--- config.mk ---
export PLATFORM = ihp-sg13g2
export DESIGN_NAME = memory_controller
export DESIGN_NICKNAME = d
export VERILOG_FILES = /design/src/rtl/memory_controller.sv
export SDC_FILE = /design/constraint.sdc
export NUM_CORES = 1
export LEC_CHECK = 0
export ABC_AREA = 1
export BUFFER_PORTS_ARGS = -buffer_cell sg13g2_buf_2
export CORE_AREA = 24 24 101 104
export CTS_CLUSTER_DIAMETER = 150
export DETAILED_ROUTE_END_ITERATION = 7
export DIE_AREA = 0 0 125 128
export PLACE_DENSITY = 0.67
export SYNTH_ARGS = -nofsm -noshare
export SYNTH_HDL_FRONTEND = slang
export SYNTH_SLANG_ARGS = --single-unit
export TNS_END_PERCENT = 1
--- constraint.sdc ---
create_clock -name clock -period 2.3 [get_ports clock]
set_clock_uncertainty 0.1 [all_clocks]
set_input_delay 0.115 -clock clock [delete_from_list [all_inputs] [get_ports clock]]
set_output_delay 0.115 -clock clock [all_outputs]
set_load 0.02 [all_outputs]
--- src/rtl/memory_controller.sv ---
// Request sequencer for a bank of memory lines: accepts one read/write at a time,
// drives a one-cycle select/strobe to the addressed line and returns a response.
module memory_controller #(
    parameter int unsigned ADDR_W = 2,
    parameter int unsigned DATA_W = 8,
    localparam int unsigned LINES = 2 ** ADDR_W
) (
    input  logic              clock,
    input  logic              reset,
    input  logic              i_req_valid,
    output logic              o_req_ready,
    input  logic              i_req_write,
    input  logic [ADDR_W-1:0] i_req_addr,
    input  logic [DATA_W-1:0] i_req_wdata,
    output logic              o_rsp_valid,
    input  logic              i_rsp_ready,
    output logic              o_rsp_write,
    output logic [DATA_W-1:0] o_rsp_rdata,
    output logic [LINES-1:0]  o_mem_select,
    output logic              o_mem_wE,
    output logic              o_mem_rE,
    output logic [DATA_W-1:0] o_mem_wdata,
    input  logic [DATA_W-1:0] i_mem_rdata
);

    typedef enum logic [1:0] {StIdle, StWrite, StRead, StResp} state_e;

    state_e              r_state;
    state_e              w_state_next;
    logic                w_accept;
    logic [LINES-1:0]    w_onehot;
    logic [LINES-1:0]    r_mem_select;
    logic                r_mem_we;
    logic                r_mem_re;
    logic [DATA_W-1:0]   r_wdata;
    logic                r_rsp_valid;
    logic                r_rsp_write;
    logic [DATA_W-1:0]   r_rsp_rdata;

    assign w_onehot = {{(LINES-1){1'b0}}, 1'b1} << i_req_addr;

    always_ff @(posedge clock or negedge reset) begin
        if (!reset) begin
            r_state <= StIdle;
        end else begin
            r_state <= w_state_next;
        end
    end

    always_comb begin
        w_state_next = r_state;
        w_accept     = 1'b0;
        unique case (r_state)
            StIdle: begin
                if (i_req_valid) begin
                    w_accept     = 1'b1;
                    w_state_next = i_req_write ? StWrite : StRead;
                end
            end
            StWrite, StRead: w_state_next = StResp;
            StResp: begin
                if (i_rsp_ready) begin
                    w_state_next = StIdle;
                end
            end
            default: w_state_next = StIdle;
        endcase
    end

    // Strobes are loaded at acceptance so they are high exactly for the WRITE/READ cycle.
    always_ff @(posedge clock or negedge reset) begin
        if (!reset) begin
            r_mem_select <= '0;
            r_mem_we     <= 1'b0;
            r_mem_re     <= 1'b0;
            r_wdata      <= '0;
            r_rsp_valid  <= 1'b0;
            r_rsp_write  <= 1'b0;
            r_rsp_rdata  <= '0;
        end else begin
            r_mem_select <= '0;
            r_mem_we     <= 1'b0;
            r_mem_re     <= 1'b0;
            if (w_accept) begin
                r_mem_select <= w_onehot;
                r_mem_we     <= i_req_write;
                r_mem_re     <= ~i_req_write;
                r_wdata      <= i_req_wdata;
            end
            if (r_state == StWrite) begin
                r_rsp_write <= 1'b1;
                r_rsp_rdata <= '0;
            end
            if (r_state == StRead) begin
                r_rsp_write <= 1'b0;
                r_rsp_rdata <= i_mem_rdata;
            end
            r_rsp_valid <= (w_state_next == StResp);
        end
    end

    assign o_req_ready  = (r_state == StIdle);
    assign o_rsp_valid  = r_rsp_valid;
    assign o_rsp_write  = r_rsp_write;
    assign o_rsp_rdata  = r_rsp_rdata;
    assign o_mem_select = r_mem_select;
    assign o_mem_wE     = r_mem_we;
    assign o_mem_rE     = r_mem_re;
    assign o_mem_wdata  = r_wdata;

endmodule
==> metrics.txt, run 1 <==
status=finished clean; Via-to-Cell Ratio=4.860; diodes inserted=0; average cell area after synthesis=18.41 um2; # Max-Cap Violations=0; total wirelength of the detailed-routed design=4313 um; number of hold violations in the final report=0; switching part of the total power=0.2701; initial cell density of the core=0.3203; commonest cells in the synthesized netlist=nand2_1 (50), dfrbpq_1 (26), inv_1 (8); total setup buffers inserted after CTS=0; CTS sink cnt=26; path type of the worst min-delay path=in -> reg; pins over their slew limit=0; share of Yosys cell area claimed by the top area cell type=0.6849; crit share post-route=0.5612; number of vias after detailed routing=865; Max transition margin=0.8674; launch point of the worst reg-to-reg path=r_state[1]$_DFF_PN0_; sum of negative setup slack=0 ps; cell taking the most area after synthesis=dfrbpq_1; maximum clock path buffer count=2; worst hold margin=13.60 ps; Antenna Violating Nets Remaining=0; routability-driven placement congestion ratio=0.5672; number of iterations in the first detailed-routing pass=4; synthesized instance count=101; total of warnings raised by yosys=1; number of buffers added by the clock tree synthesis step=5; Critical Path Source=r_state[1]$_DFF_PN0_; io pins=48; area growth from synthesis to final layout=45.07%; CTS tree=built; clock edge transition at the registers on the reported setup and hold paths=50 ps; number of distinct standard cells referenced by the synthesized netlist=14; crit path time final=1291 ps; DR WL/cell=24.23 um; pins over their fanout limit=0; vias in the first global route=955; clock latency at the later pin of the worst-skew pair=190 ps; Die ar.=16000 um2; cell-internal power=1.075 mW; nets=201; leakage power summed over all cells=209.3 nW; sequential element share of the synthesized area=0.6849; top post-synthesis cells by area=dfrbpq_1 (68%), nand2_1 (20%), inv_1 (2.3%), nor3_1 (2.0%), nand2_2 (1.8%); hpwl dp=3376 um; total placed cells including tap cells=153; Std-Cell Core Area=5806 um2; # DRC=0; post-layout power=1.474 mW; fraction of final layout cells with drive strength greater than 1=0.3258; unrepaired setup endpoints after global routing=no; primary flip-flop cell chosen by synthesis mapping=dfrbpq_1; number of antenna violations at the first check in global routing=0; post-route non-filler standard cell count=178; count of endpoints failing setup in the final report=0; Iteration-0 DRC Markers=35; die span in y=128 um; launch instance of the worst min-delay path=i_mem_rdata[1]; VDD IR-drop max=3.731 mV; critical path class=reg -> reg; combinational share of power=0.279; number of synthesized register bits=26; total routing usage reported by global routing=0.03726; count leader, synth=nand2_1; Net Switching=0.3981 mW; sequential share of power=0.602; CP startpoint kind=register; Clk network pwr share=0.119; count of H-tree levels built during CTS=2; wire length of the first global-routing pass=6264 um; Tightest Pin Transition=332.5 ps; PD cells=546.2 nW/um2; arrival time of data at the critical path endpoint=1260 ps; CTS Root Buffer Type=buf_4; timing-limited maximum frequency=774.8 MHz; Worst Path Required=2270 ps; num tapcells=0; row count=20; Worst setup EP type=register; critical-path maximum fanout=8; mapped cell area=1860 um2; share of the core filled with cells in the final layout=0.4647; number of input and output port buffers inserted=47; floorplan die width=125 um; maximum number of pins on one net before global-route repair=9; post-synth net total=124; aggregate global routing overflow=0
[registers in the layout, indices dropped and copies added (netlist names)]
| register | flops |
|---|---|
| o_mem_rE | 1 |
| o_mem_select | 4 |
| o_mem_wE | 1 |
| o_mem_wdata | 8 |
| o_rsp_rdata | 8 |
| o_rsp_valid | 1 |
| o_rsp_write | 1 |
| r_state | 2 |
[what timing repair did]
item / CTS / global route
hold buffers: 18 / 0
hold endpoints to repair: 18 / 0
gates resized for setup: 0 / 0
[path summary, 6_finish.rpt]
path	endpoint	slack (ps)	cells past startpoint
setup reg to reg	o_mem_select[0]$_DFF_PN0_	1010	5
max in group asynchronous	o_rsp_rdata[2]$_DFFE_PN0P_	1750	2
hold reg to reg	o_rsp_write$_DFFE_PN0P_	190	2
min in group asynchronous	o_mem_wdata[2]$_DFFE_PN0P_	50	1
hold / removal	o_rsp_rdata[1]$_DFFE_PN0P_	10	3
setup / recovery	o_mem_select[0]$_DFF_PN0_	1010	5
[power groups by stage]
stage | sequential, mW | combinational [mW] | clock, mW
floorplan | 0.962 | 0.142 | 0
global placement | 0.888 | 0.391 | 0
detailed placement | 0.894 | 0.399 | 0
CTS | 0.887 | 0.419 | 0.181
global route | 0.897 | 0.457 | 0.197
finish | 0.887 | 0.411 | 0.176
[final cells by class]
class,instances,area [um2]
clock buffers,5,72.58
clock inverters,2,10.89
fillers,364,3108
inverters,8,43.55
multi-input cells,66,533.4
flip-flops and latches,26,1274
repair buffers,71,763.9
[critical path, cell delays in order (launching register included)]
cell,delay [ps]
dfrbpq_1,250
nor2_2,100
nand2_2,90
buf_1,150
nor3_1,100
dlygate4sd3_1,380
[stage by stage]
| step | setup slack (ps) | area, um2 |
|---|---|---|
| after global routing | 950.4 | 2698 |
| after global placement | 1361 | 2321 |
| after CTS | 998.6 | 2698 |
| after floorplan | 1452 | 1860 |
| after detailed placement | 1327 | 2321 |
| final | 1009 | 2698 |
[cell usage in the layout (no fill, tap or decap)]
master and n:
nand2_2 3, nor2_2 2, buf_4 5, inv_1 10
buf_2 47, buf_1 6, nor3_2 1, nand2_1 50
dfrbpq_1 26, dlygate4sd3_1 18, xor2_1 1, a21oi_1 1
xnor2_1 1, nand2b_1 1, nor2b_1 1, nor3_1 4
nor2_1 1
[cells by family (layout without fill, tap and decap cells)]
kind of cell,count (synthesis),count (layout),synth area share
AO/OA/AOI/OAI,1,1,0.004878
XOR/XNOR,2,2,0.01561
buffers and inverters,9,86,0.02829
flip-flops,26,26,0.6849
AND/OR/NAND/NOR,63,63,0.2663
[per-layer routing]
metal | global-route usage | wire [um] | vias up
Metal2 | 0.08192 | 2169 | 376
Metal5 | 0 | 0 | -
Metal1 | - | - | 487
Metal3 | 0.06847 | 2141 | 2
Metal4 | 0 | 2 | 0
Power figures use the tool's default switching activity.
==> run 2, diff against run 1 <==
==> constraint.sdc (replaced) <==
create_clock -name clock -period 1.3 [get_ports clock]
set_clock_uncertainty 0.1 [all_clocks]
set_input_delay 0.065 -clock clock [delete_from_list [all_inputs] [get_ports clock]]
set_output_delay 0.065 -clock clock [all_outputs]
set_load 0.02 [all_outputs]
==> metrics.txt, run 2 (synthesized netlist as in run 1, its figures left out) <==
status=finished clean; maximum clock path buffer count=2 (unchanged); critical-path maximum fanout=8 (unchanged); number of hold violations in the final report=0 (unchanged); critical path cell sequence=xnor2_1 > nand2_1 > nand2_1; VDD IR-drop max=9.716 mV (+160%); number of input and output port buffers inserted=47 (unchanged); floorplan die width=125 um (unchanged); top library cells by usage in the layout, fill and taps aside=nand2_1 (50), buf_2 (47), dfrbpq_1 (26); number of iterations in the first detailed-routing pass=2 (-2); unrepaired setup endpoints after global routing=no; Via-to-Cell Ratio=4.833 (-0.54%); cell class contributing the biggest share of worst-path delay=XOR/XNOR gates; die span in y=128 um (unchanged); wire length of the first global-routing pass=6969 um (+11%); Max transition margin=0.8571 (-0.01027); Die ar.=16000 um2 (unchanged); leakage power summed over all cells=209.0 nW (-0.14%); aggregate global routing overflow=0 (unchanged); worst setup path endpoint=o_rsp_rdata[6]$_DFFE_PN0P_; CTS tree=built; number of antenna violations at the first check in global routing=0 (unchanged); critical path class=reg -> reg; Tightest Pin Transition=358.3 ps (+25.74 ps); vias in the first global route=1022 (+7.0%); Critical Path Source=r_state[0]$_DFF_PN0_; routability-driven placement congestion ratio=0.5735 (+1.1%); number of buffers added by the clock tree synthesis step=5 (unchanged); buffers and inverters on the worst path=0 (-2); FF-to-FF setup slack=310 ps (-700 ps); hpwl dp=3376 um (about the same); DR WL/cell=24.23 um (about the same); crit share post-route=0.7591 (+0.1979); Iteration-0 DRC Markers=23 (-34%); nets=203 (+1.0%); Reg2Reg Depth=3 (-2); clock latency at the later pin of the worst-skew pair=190 ps (about the same); area growth from synthesis to final layout=46.34%; total setup buffers inserted after CTS=0 (unchanged); timing-limited maximum frequency=1013 MHz (+31%); Worst Path Required=1270 ps (-1000 ps); arrival time of data at the critical path endpoint=960 ps (-300 ps); Worst setup EP type=register; total wirelength of the detailed-routed design=4361 um (+1.1%); PD cells=955.7 nW/um2 (+75%); crit path time final=986.8 ps (-303.8 ps); number of vias after detailed routing=870 (+0.58%); worst hold margin=17.61 ps (+4.012 ps); CP startpoint kind=register; launch point of the worst reg-to-reg path=r_state[0]$_DFF_PN0_; initial cell density of the core=0.3203 (unchanged); terminus of the critical flop-to-flop path=o_rsp_rdata[6]$_DFFE_PN0P_; CTS sink cnt=26 (unchanged); # DRC=0 (unchanged); # Max-Cap Violations=0 (unchanged); count of H-tree levels built during CTS=2 (unchanged); pins over their slew limit=0 (unchanged); cell seen most often among critical-path stages=nand2_1; io pins=48 (unchanged); sum of negative setup slack=0 ps (unchanged); fraction of final layout cells with drive strength greater than 1=0.3222 (-0.003620); most frequent standard cell in the layout excluding fill and tap cells=nand2_1; Std-Cell Core Area=5806 um2 (unchanged); pins over their fanout limit=0 (unchanged); diodes inserted=0 (unchanged); Worst path depth=3 (-2); Critical-path top delay cell=xnor2_1; total routing usage reported by global routing=0.04032 (+0.003062); clock edge transition at the registers on the reported setup and hold paths=50 ps (about the same); count of endpoints failing setup in the final report=0 (unchanged); maximum number of pins on one net before global-route repair=9 (unchanged); path type of the worst min-delay path=in -> async; delay contributed by the slowest stage of the critical path=340 ps (-40 ps); Antenna Violating Nets Remaining=0 (unchanged); CTS Root Buffer Type=buf_4; row count=20 (unchanged); num tapcells=0 (unchanged)
## run 2: worst min-delay path by stage
stage / from / end / slack [ps] / depth (start not counted)
5_1_grt: reset / o_mem_wdata[2]$_DFFE_PN0P_ / 10 / 1
6_report: reset / o_mem_wdata[2]$_DFFE_PN0P_ / 20 / 1
3_5_place_dp: i_req_addr[1] / o_mem_select[1]$_DFF_PN0_ / 100 / 2
2_1_floorplan: i_req_addr[0] / o_mem_select[0]$_DFF_PN0_ / 20 / 1
4_1_cts: reset / o_mem_wdata[2]$_DFFE_PN0P_ / 8 / 1
3_3_place_gp: i_req_addr[1] / o_mem_select[0]$_DFF_PN0_ / 100 / 2
## run 2: repair_timing
action,in CTS,in global routing
hold buffers,19,0
hold endpoints to repair,24,0
resized for setup,0,0
## run 2: final cells by class
| class | count | area, um2 |
|---|---|---|
| fillers | 360 | 3084 |
| clock buffers | 5 | 72.58 |
| multi-input cells | 66 | 533.4 |
| flip-flops and latches | 26 | 1274 |
| repair buffers | 73 | 787.5 |
| clock inverters | 2 | 10.89 |
| inverters | 8 | 43.55 |
## run 2: routing by layer
metal   part of all wire  GRT usage  routed length, um
Metal4                 0          0                  0
Metal5                 0          0                  0
Metal3              0.49    0.07157               2139
Metal2              0.51    0.09205               2222
## run 2: power breakdown
part           internal [mW]  switching (mW)  total, mW
sequential              1.46           0.102       1.56
clock                  0.147           0.161      0.308
combinational          0.297           0.432      0.729
total                   1.91           0.696       2.60
## run 2: per-stage QoR
stage                     area, um2  setup WS (ps)  cells  utilization  power (mW)
after floorplan                1860          451.9    101            -       1.953
after global placement         2328          357.7    154       0.4009       2.262
after detailed placement       2328          309.9    154       0.4009       2.289
after CTS                      2722          294.0    180       0.4688       2.636
after global routing           2722          186.1    180       0.4688       2.771
final                          2722          313.2    180       0.4688       2.601
==> run 3, diff against run 2 <==
--- a/config.mk
+++ b/config.mk
@@ -5,13 +5,13 @@
 export SDC_FILE = /design/constraint.sdc
 export NUM_CORES = 1
 export LEC_CHECK = 0
-export ABC_AREA = 1
+export ABC_AREA = 0
 export BUFFER_PORTS_ARGS = -buffer_cell sg13g2_buf_2
 export CORE_AREA = 24 24 101 104
 export CTS_CLUSTER_DIAMETER = 150
 export DETAILED_ROUTE_END_ITERATION = 7
 export DIE_AREA = 0 0 125 128
-export PLACE_DENSITY = 0.67
+export PLACE_DENSITY = 0.7
 export SYNTH_ARGS = -nofsm -noshare
 export SYNTH_HDL_FRONTEND = slang
 export SYNTH_SLANG_ARGS = --single-unit
==> constraint.sdc (replaced) <==
create_clock -name clock -period 0.8 [get_ports clock]
set_clock_uncertainty 0.1 [all_clocks]
set_input_delay 0.04 -clock clock [delete_from_list [all_inputs] [get_ports clock]]
set_output_delay 0.04 -clock clock [all_outputs]
set_load 0.02 [all_outputs]
==> metrics.txt, run 3 <==
Iteration-0 DRC Markers=51 (+120%); launch instance of the worst min-delay path=i_req_valid; switching part of the total power=0.2518 (-0.01577); Layout Cell Area excl Fill=2861 um2 (+5.1%); Net Switching=1.174 mW (+69%); hpwl dp=3643 um (+7.9%); Clk network pwr share=0.111 (-0.008); CTS sink cnt=26 (unchanged); num tapcells=0 (unchanged); Reg2Reg Depth=6 (+3); post-synth net total=104 (-16%); Worst Path Required=660 ps (-610 ps); total routing usage reported by global routing=0.03924 (-0.001085); Worst setup EP type=output port; Critical Path Source=r_state[0]$_DFF_PN0_; count leader, synth=dfrbpq_1; row count=20 (unchanged); total cell area at the placement stage=2457 um2 (+5.5%); launch point of the worst reg-to-reg path=r_state[0]$_DFF_PN0_; DR WL/cell=27.69 um (+14%); commonest cells in the synthesized netlist=dfrbpq_1 (26), mux2_1 (16), inv_1 (10); terminus of the critical flop-to-flop path=o_rsp_rdata[6]$_DFFE_PN0P_; most frequent standard cell in the layout excluding fill and tap cells=buf_2; top library cells by usage in the layout, fill and taps aside=buf_2 (48), dfrbpq_1 (24), mux2_1 (16); floorplan die width=125 um (unchanged); combinational share of power=0.337 (+0.057); Antenna Violating Nets Remaining=0 (unchanged); multi-input gate area in the final layout=533.4 um2 (unchanged); worst setup path endpoint=o_req_ready; # Max-Cap Violations=0 (unchanged); Std-Cell Core Area=5806 um2 (unchanged); clock latency at the later pin of the worst-skew pair=190 ps (about the same); number of antenna violations at the first check in global routing=0 (unchanged); # DRC=0 (unchanged); wire length of the first global-routing pass=6652 um (-4.5%); critical path class=reg -> out; Fill cells=326 (-9.4%); area growth from synthesis to final layout=50.48%; number of buffers added by the clock tree synthesis step=5 (unchanged); primary flip-flop cell chosen by synthesis mapping=dfrbpq_1; CP startpoint kind=register; path type of the worst min-delay path=in -> reg; routability-driven placement congestion ratio=0.5555 (-3.1%); failing checks=setup timing; Via-to-Cell Ratio=5.278 (+9.2%); total of warnings raised by yosys=1 (unchanged); total wirelength of the detailed-routed design=4486 um (+2.9%); diodes inserted=0 (unchanged); share of the core filled with cells in the final layout=0.4928 (+0.02406); worst hold stages=4; total length of routed Metal3 wires=2104 um (-1.6%); pins over their slew limit=0 (unchanged); initial cell density of the core=0.3275 (+0.007187); VDD IR-drop max=12.90 mV (+33%); aggregate global routing overflow=0 (unchanged); cell-internal power=3.488 mW (+83%); nets=184 (-9.4%); FF-to-FF setup slack=-40 ps (-350 ps); unrepaired setup endpoints after global routing=yes; number of hold violations in the final report=0 (unchanged); register area=1277 um2 (+0.28%); Die ar.=16000 um2 (unchanged); sum of negative setup slack=-445.9 ps (-445.9 ps); CTS Root Buffer Type=buf_4; Critical-path top delay cell=dfrbpq_2; number of synthesized register bits=26 (unchanged); critical-path maximum fanout=3 (-5); critical path cell sequence=nor2_2 > buf_8 > buf_8 > buf_8; Max transition margin=0.9488 (+0.09171); Tightest Pin Transition=128.3 ps (-230.0 ps); average cell area after synthesis=23.48 um2 (+27%); clock edge transition at the registers on the reported setup and hold paths=50 ps (about the same); synthesized instance count=81 (-20%); final setup margin=-57.33 ps (-370.5 ps); count of H-tree levels built during CTS=2 (unchanged); vias in the first global route=933 (-8.7%); number of input and output port buffers inserted=47 (unchanged); share of Yosys cell area claimed by the top area cell type=0.6700 (-0.01492); delay contributed by the slowest stage of the critical path=200 ps (-140 ps); count of endpoints failing setup in the final report=17 (+17); arrival time of data at the critical path endpoint=720 ps (-240 ps); mapped cell area=1901 um2 (+2.2%); leakage power summed over all cells=208.5 nW (-0.23%); sequential element share of the synthesized area=0.6700 (-0.01492); die span in y=128 um (unchanged); number of distinct standard cells referenced by the synthesized netlist=16 (+2); status=finished, violations left; CTS tree=built; timing-limited maximum frequency=1166 MHz; number of vias after detailed routing=855 (-1.7%); pins over their fanout limit=0 (unchanged); cell taking the most area after synthesis=dfrbpq_1; maximum number of pins on one net before global-route repair=9 (unchanged); crit path time final=857.3 ps; top post-synthesis cells by area=dfrbpq_1 (67%), mux2_1 (15%), a22oi_1 (4.6%), inv_1 (2.9%), nor3_1 (1.9%); crit share post-route=1.072; fraction of final layout cells with drive strength greater than 1=0.4074 (+0.08519); maximum clock path buffer count=2 (unchanged); PD cells=1629 nW/um2 (+70%); Metal2 Routed Length=2371 um (+6.7%); io pins=48 (unchanged); routed wire length on Metal4=10 um (+10 um); number of iterations in the first detailed-routing pass=4 (+2); sequential share of power=0.552 (-0.049); cell seen most often among critical-path stages=buf_8
run 3: cell count changes after synthesis, moves of 2 or more:
| cell | change |
|---|---|
| nand2_1 | -48 |
| mux2_1 | +16 |
| a22oi_1 | +8 |
| and3_1 | +2 |
| inv_1 | +2 |
| nand2_2 | -2 |
| nor2_1 | +2 |
run 3: kinds of logic after synthesis:
kind of cell | count (synthesis) | synth area share
AO/OA/AOI/OAI | 11 | 0.05997
flip-flops | 26 | 0.6700
AND/OR/NAND/NOR | 14 | 0.06776
buffers and inverters | 14 | 0.04963
multiplexers | 16 | 0.1527
run 3: cell type report:
class / instances / area share
Multi-Input combinational cell: 41 / 0.1864
Clock buffer: 6 / 0.02790
Inverter: 10 / 0.01902
Clock inverter: 2 / 0.003805
Timing Repair Buffer: 77 / 0.3164
Sequential cell: 26 / 0.4464
run 3: how the worst min path moves through the flow:
| stage | end | slack [ps] |
|---|---|---|
| after floorplan | o_mem_rE$_DFF_PN0_ | -4 |
| after global placement | o_mem_select[2]$_DFF_PN0_ | 80 |
| after detailed placement | o_mem_select[0]$_DFF_PN0_ | 80 |
| after CTS | o_mem_rE$_DFF_PN0_ | 20 |
| after global routing | o_rsp_valid$_DFF_PN0_ | 20 |
| final | o_mem_rE$_DFF_PN0_ | 20 |
run 3: stage by stage:
step / total power, mW / setup WS, ps / cells / hold slack [ps]
floorplan: 3.362 / -30.31 / 81 / -4.147
global placement: 3.941 / 28.04 / 139 / 80.60
detailed placement: 4.011 / -9.597 / 139 / 79.70
CTS: 4.698 / -60.92 / 162 / 16.98
global route: 4.903 / -116.1 / 162 / 23.87
finish: 4.662 / -57.33 / 162 / 19.91
run 3: worst max-delay path, delay by kind of cell, from the launching register on:
family	cells	cell delay, ps
buffers and inverters	3	240
flip-flops	1	200
AND/OR/NAND/NOR	1	90
run 3: power groups by stage:
stage / Clock, mW / Sequential (mW) / Combinational, mW
5_1_grt: 0.588 / 2.62 / 1.70
6_report: 0.518 / 2.57 / 1.57
3_3_place_gp: 0 / 2.57 / 1.37
4_1_cts: 0.538 / 2.58 / 1.58
2_1_floorplan: 0 / 2.78 / 0.580
3_5_place_dp: 0 / 2.60 / 1.41
run 3: metal layers:
metal	vias up	part of all wire	track usage
Metal5	-	0	0
Metal4	0	0.0022	0
Metal3	5	0.47	0.06537
Metal2	386	0.53	0.09532
Metal1	464	-	-
run 3: repair_timing:
action                     4_1_cts  5_1_grt
pin swaps                        8        0
resized for setup                7        1
setup endpoints to repair       13       25
hold buffers                    13        0
setup buffers                    2        0
hold endpoints to repair        20        0
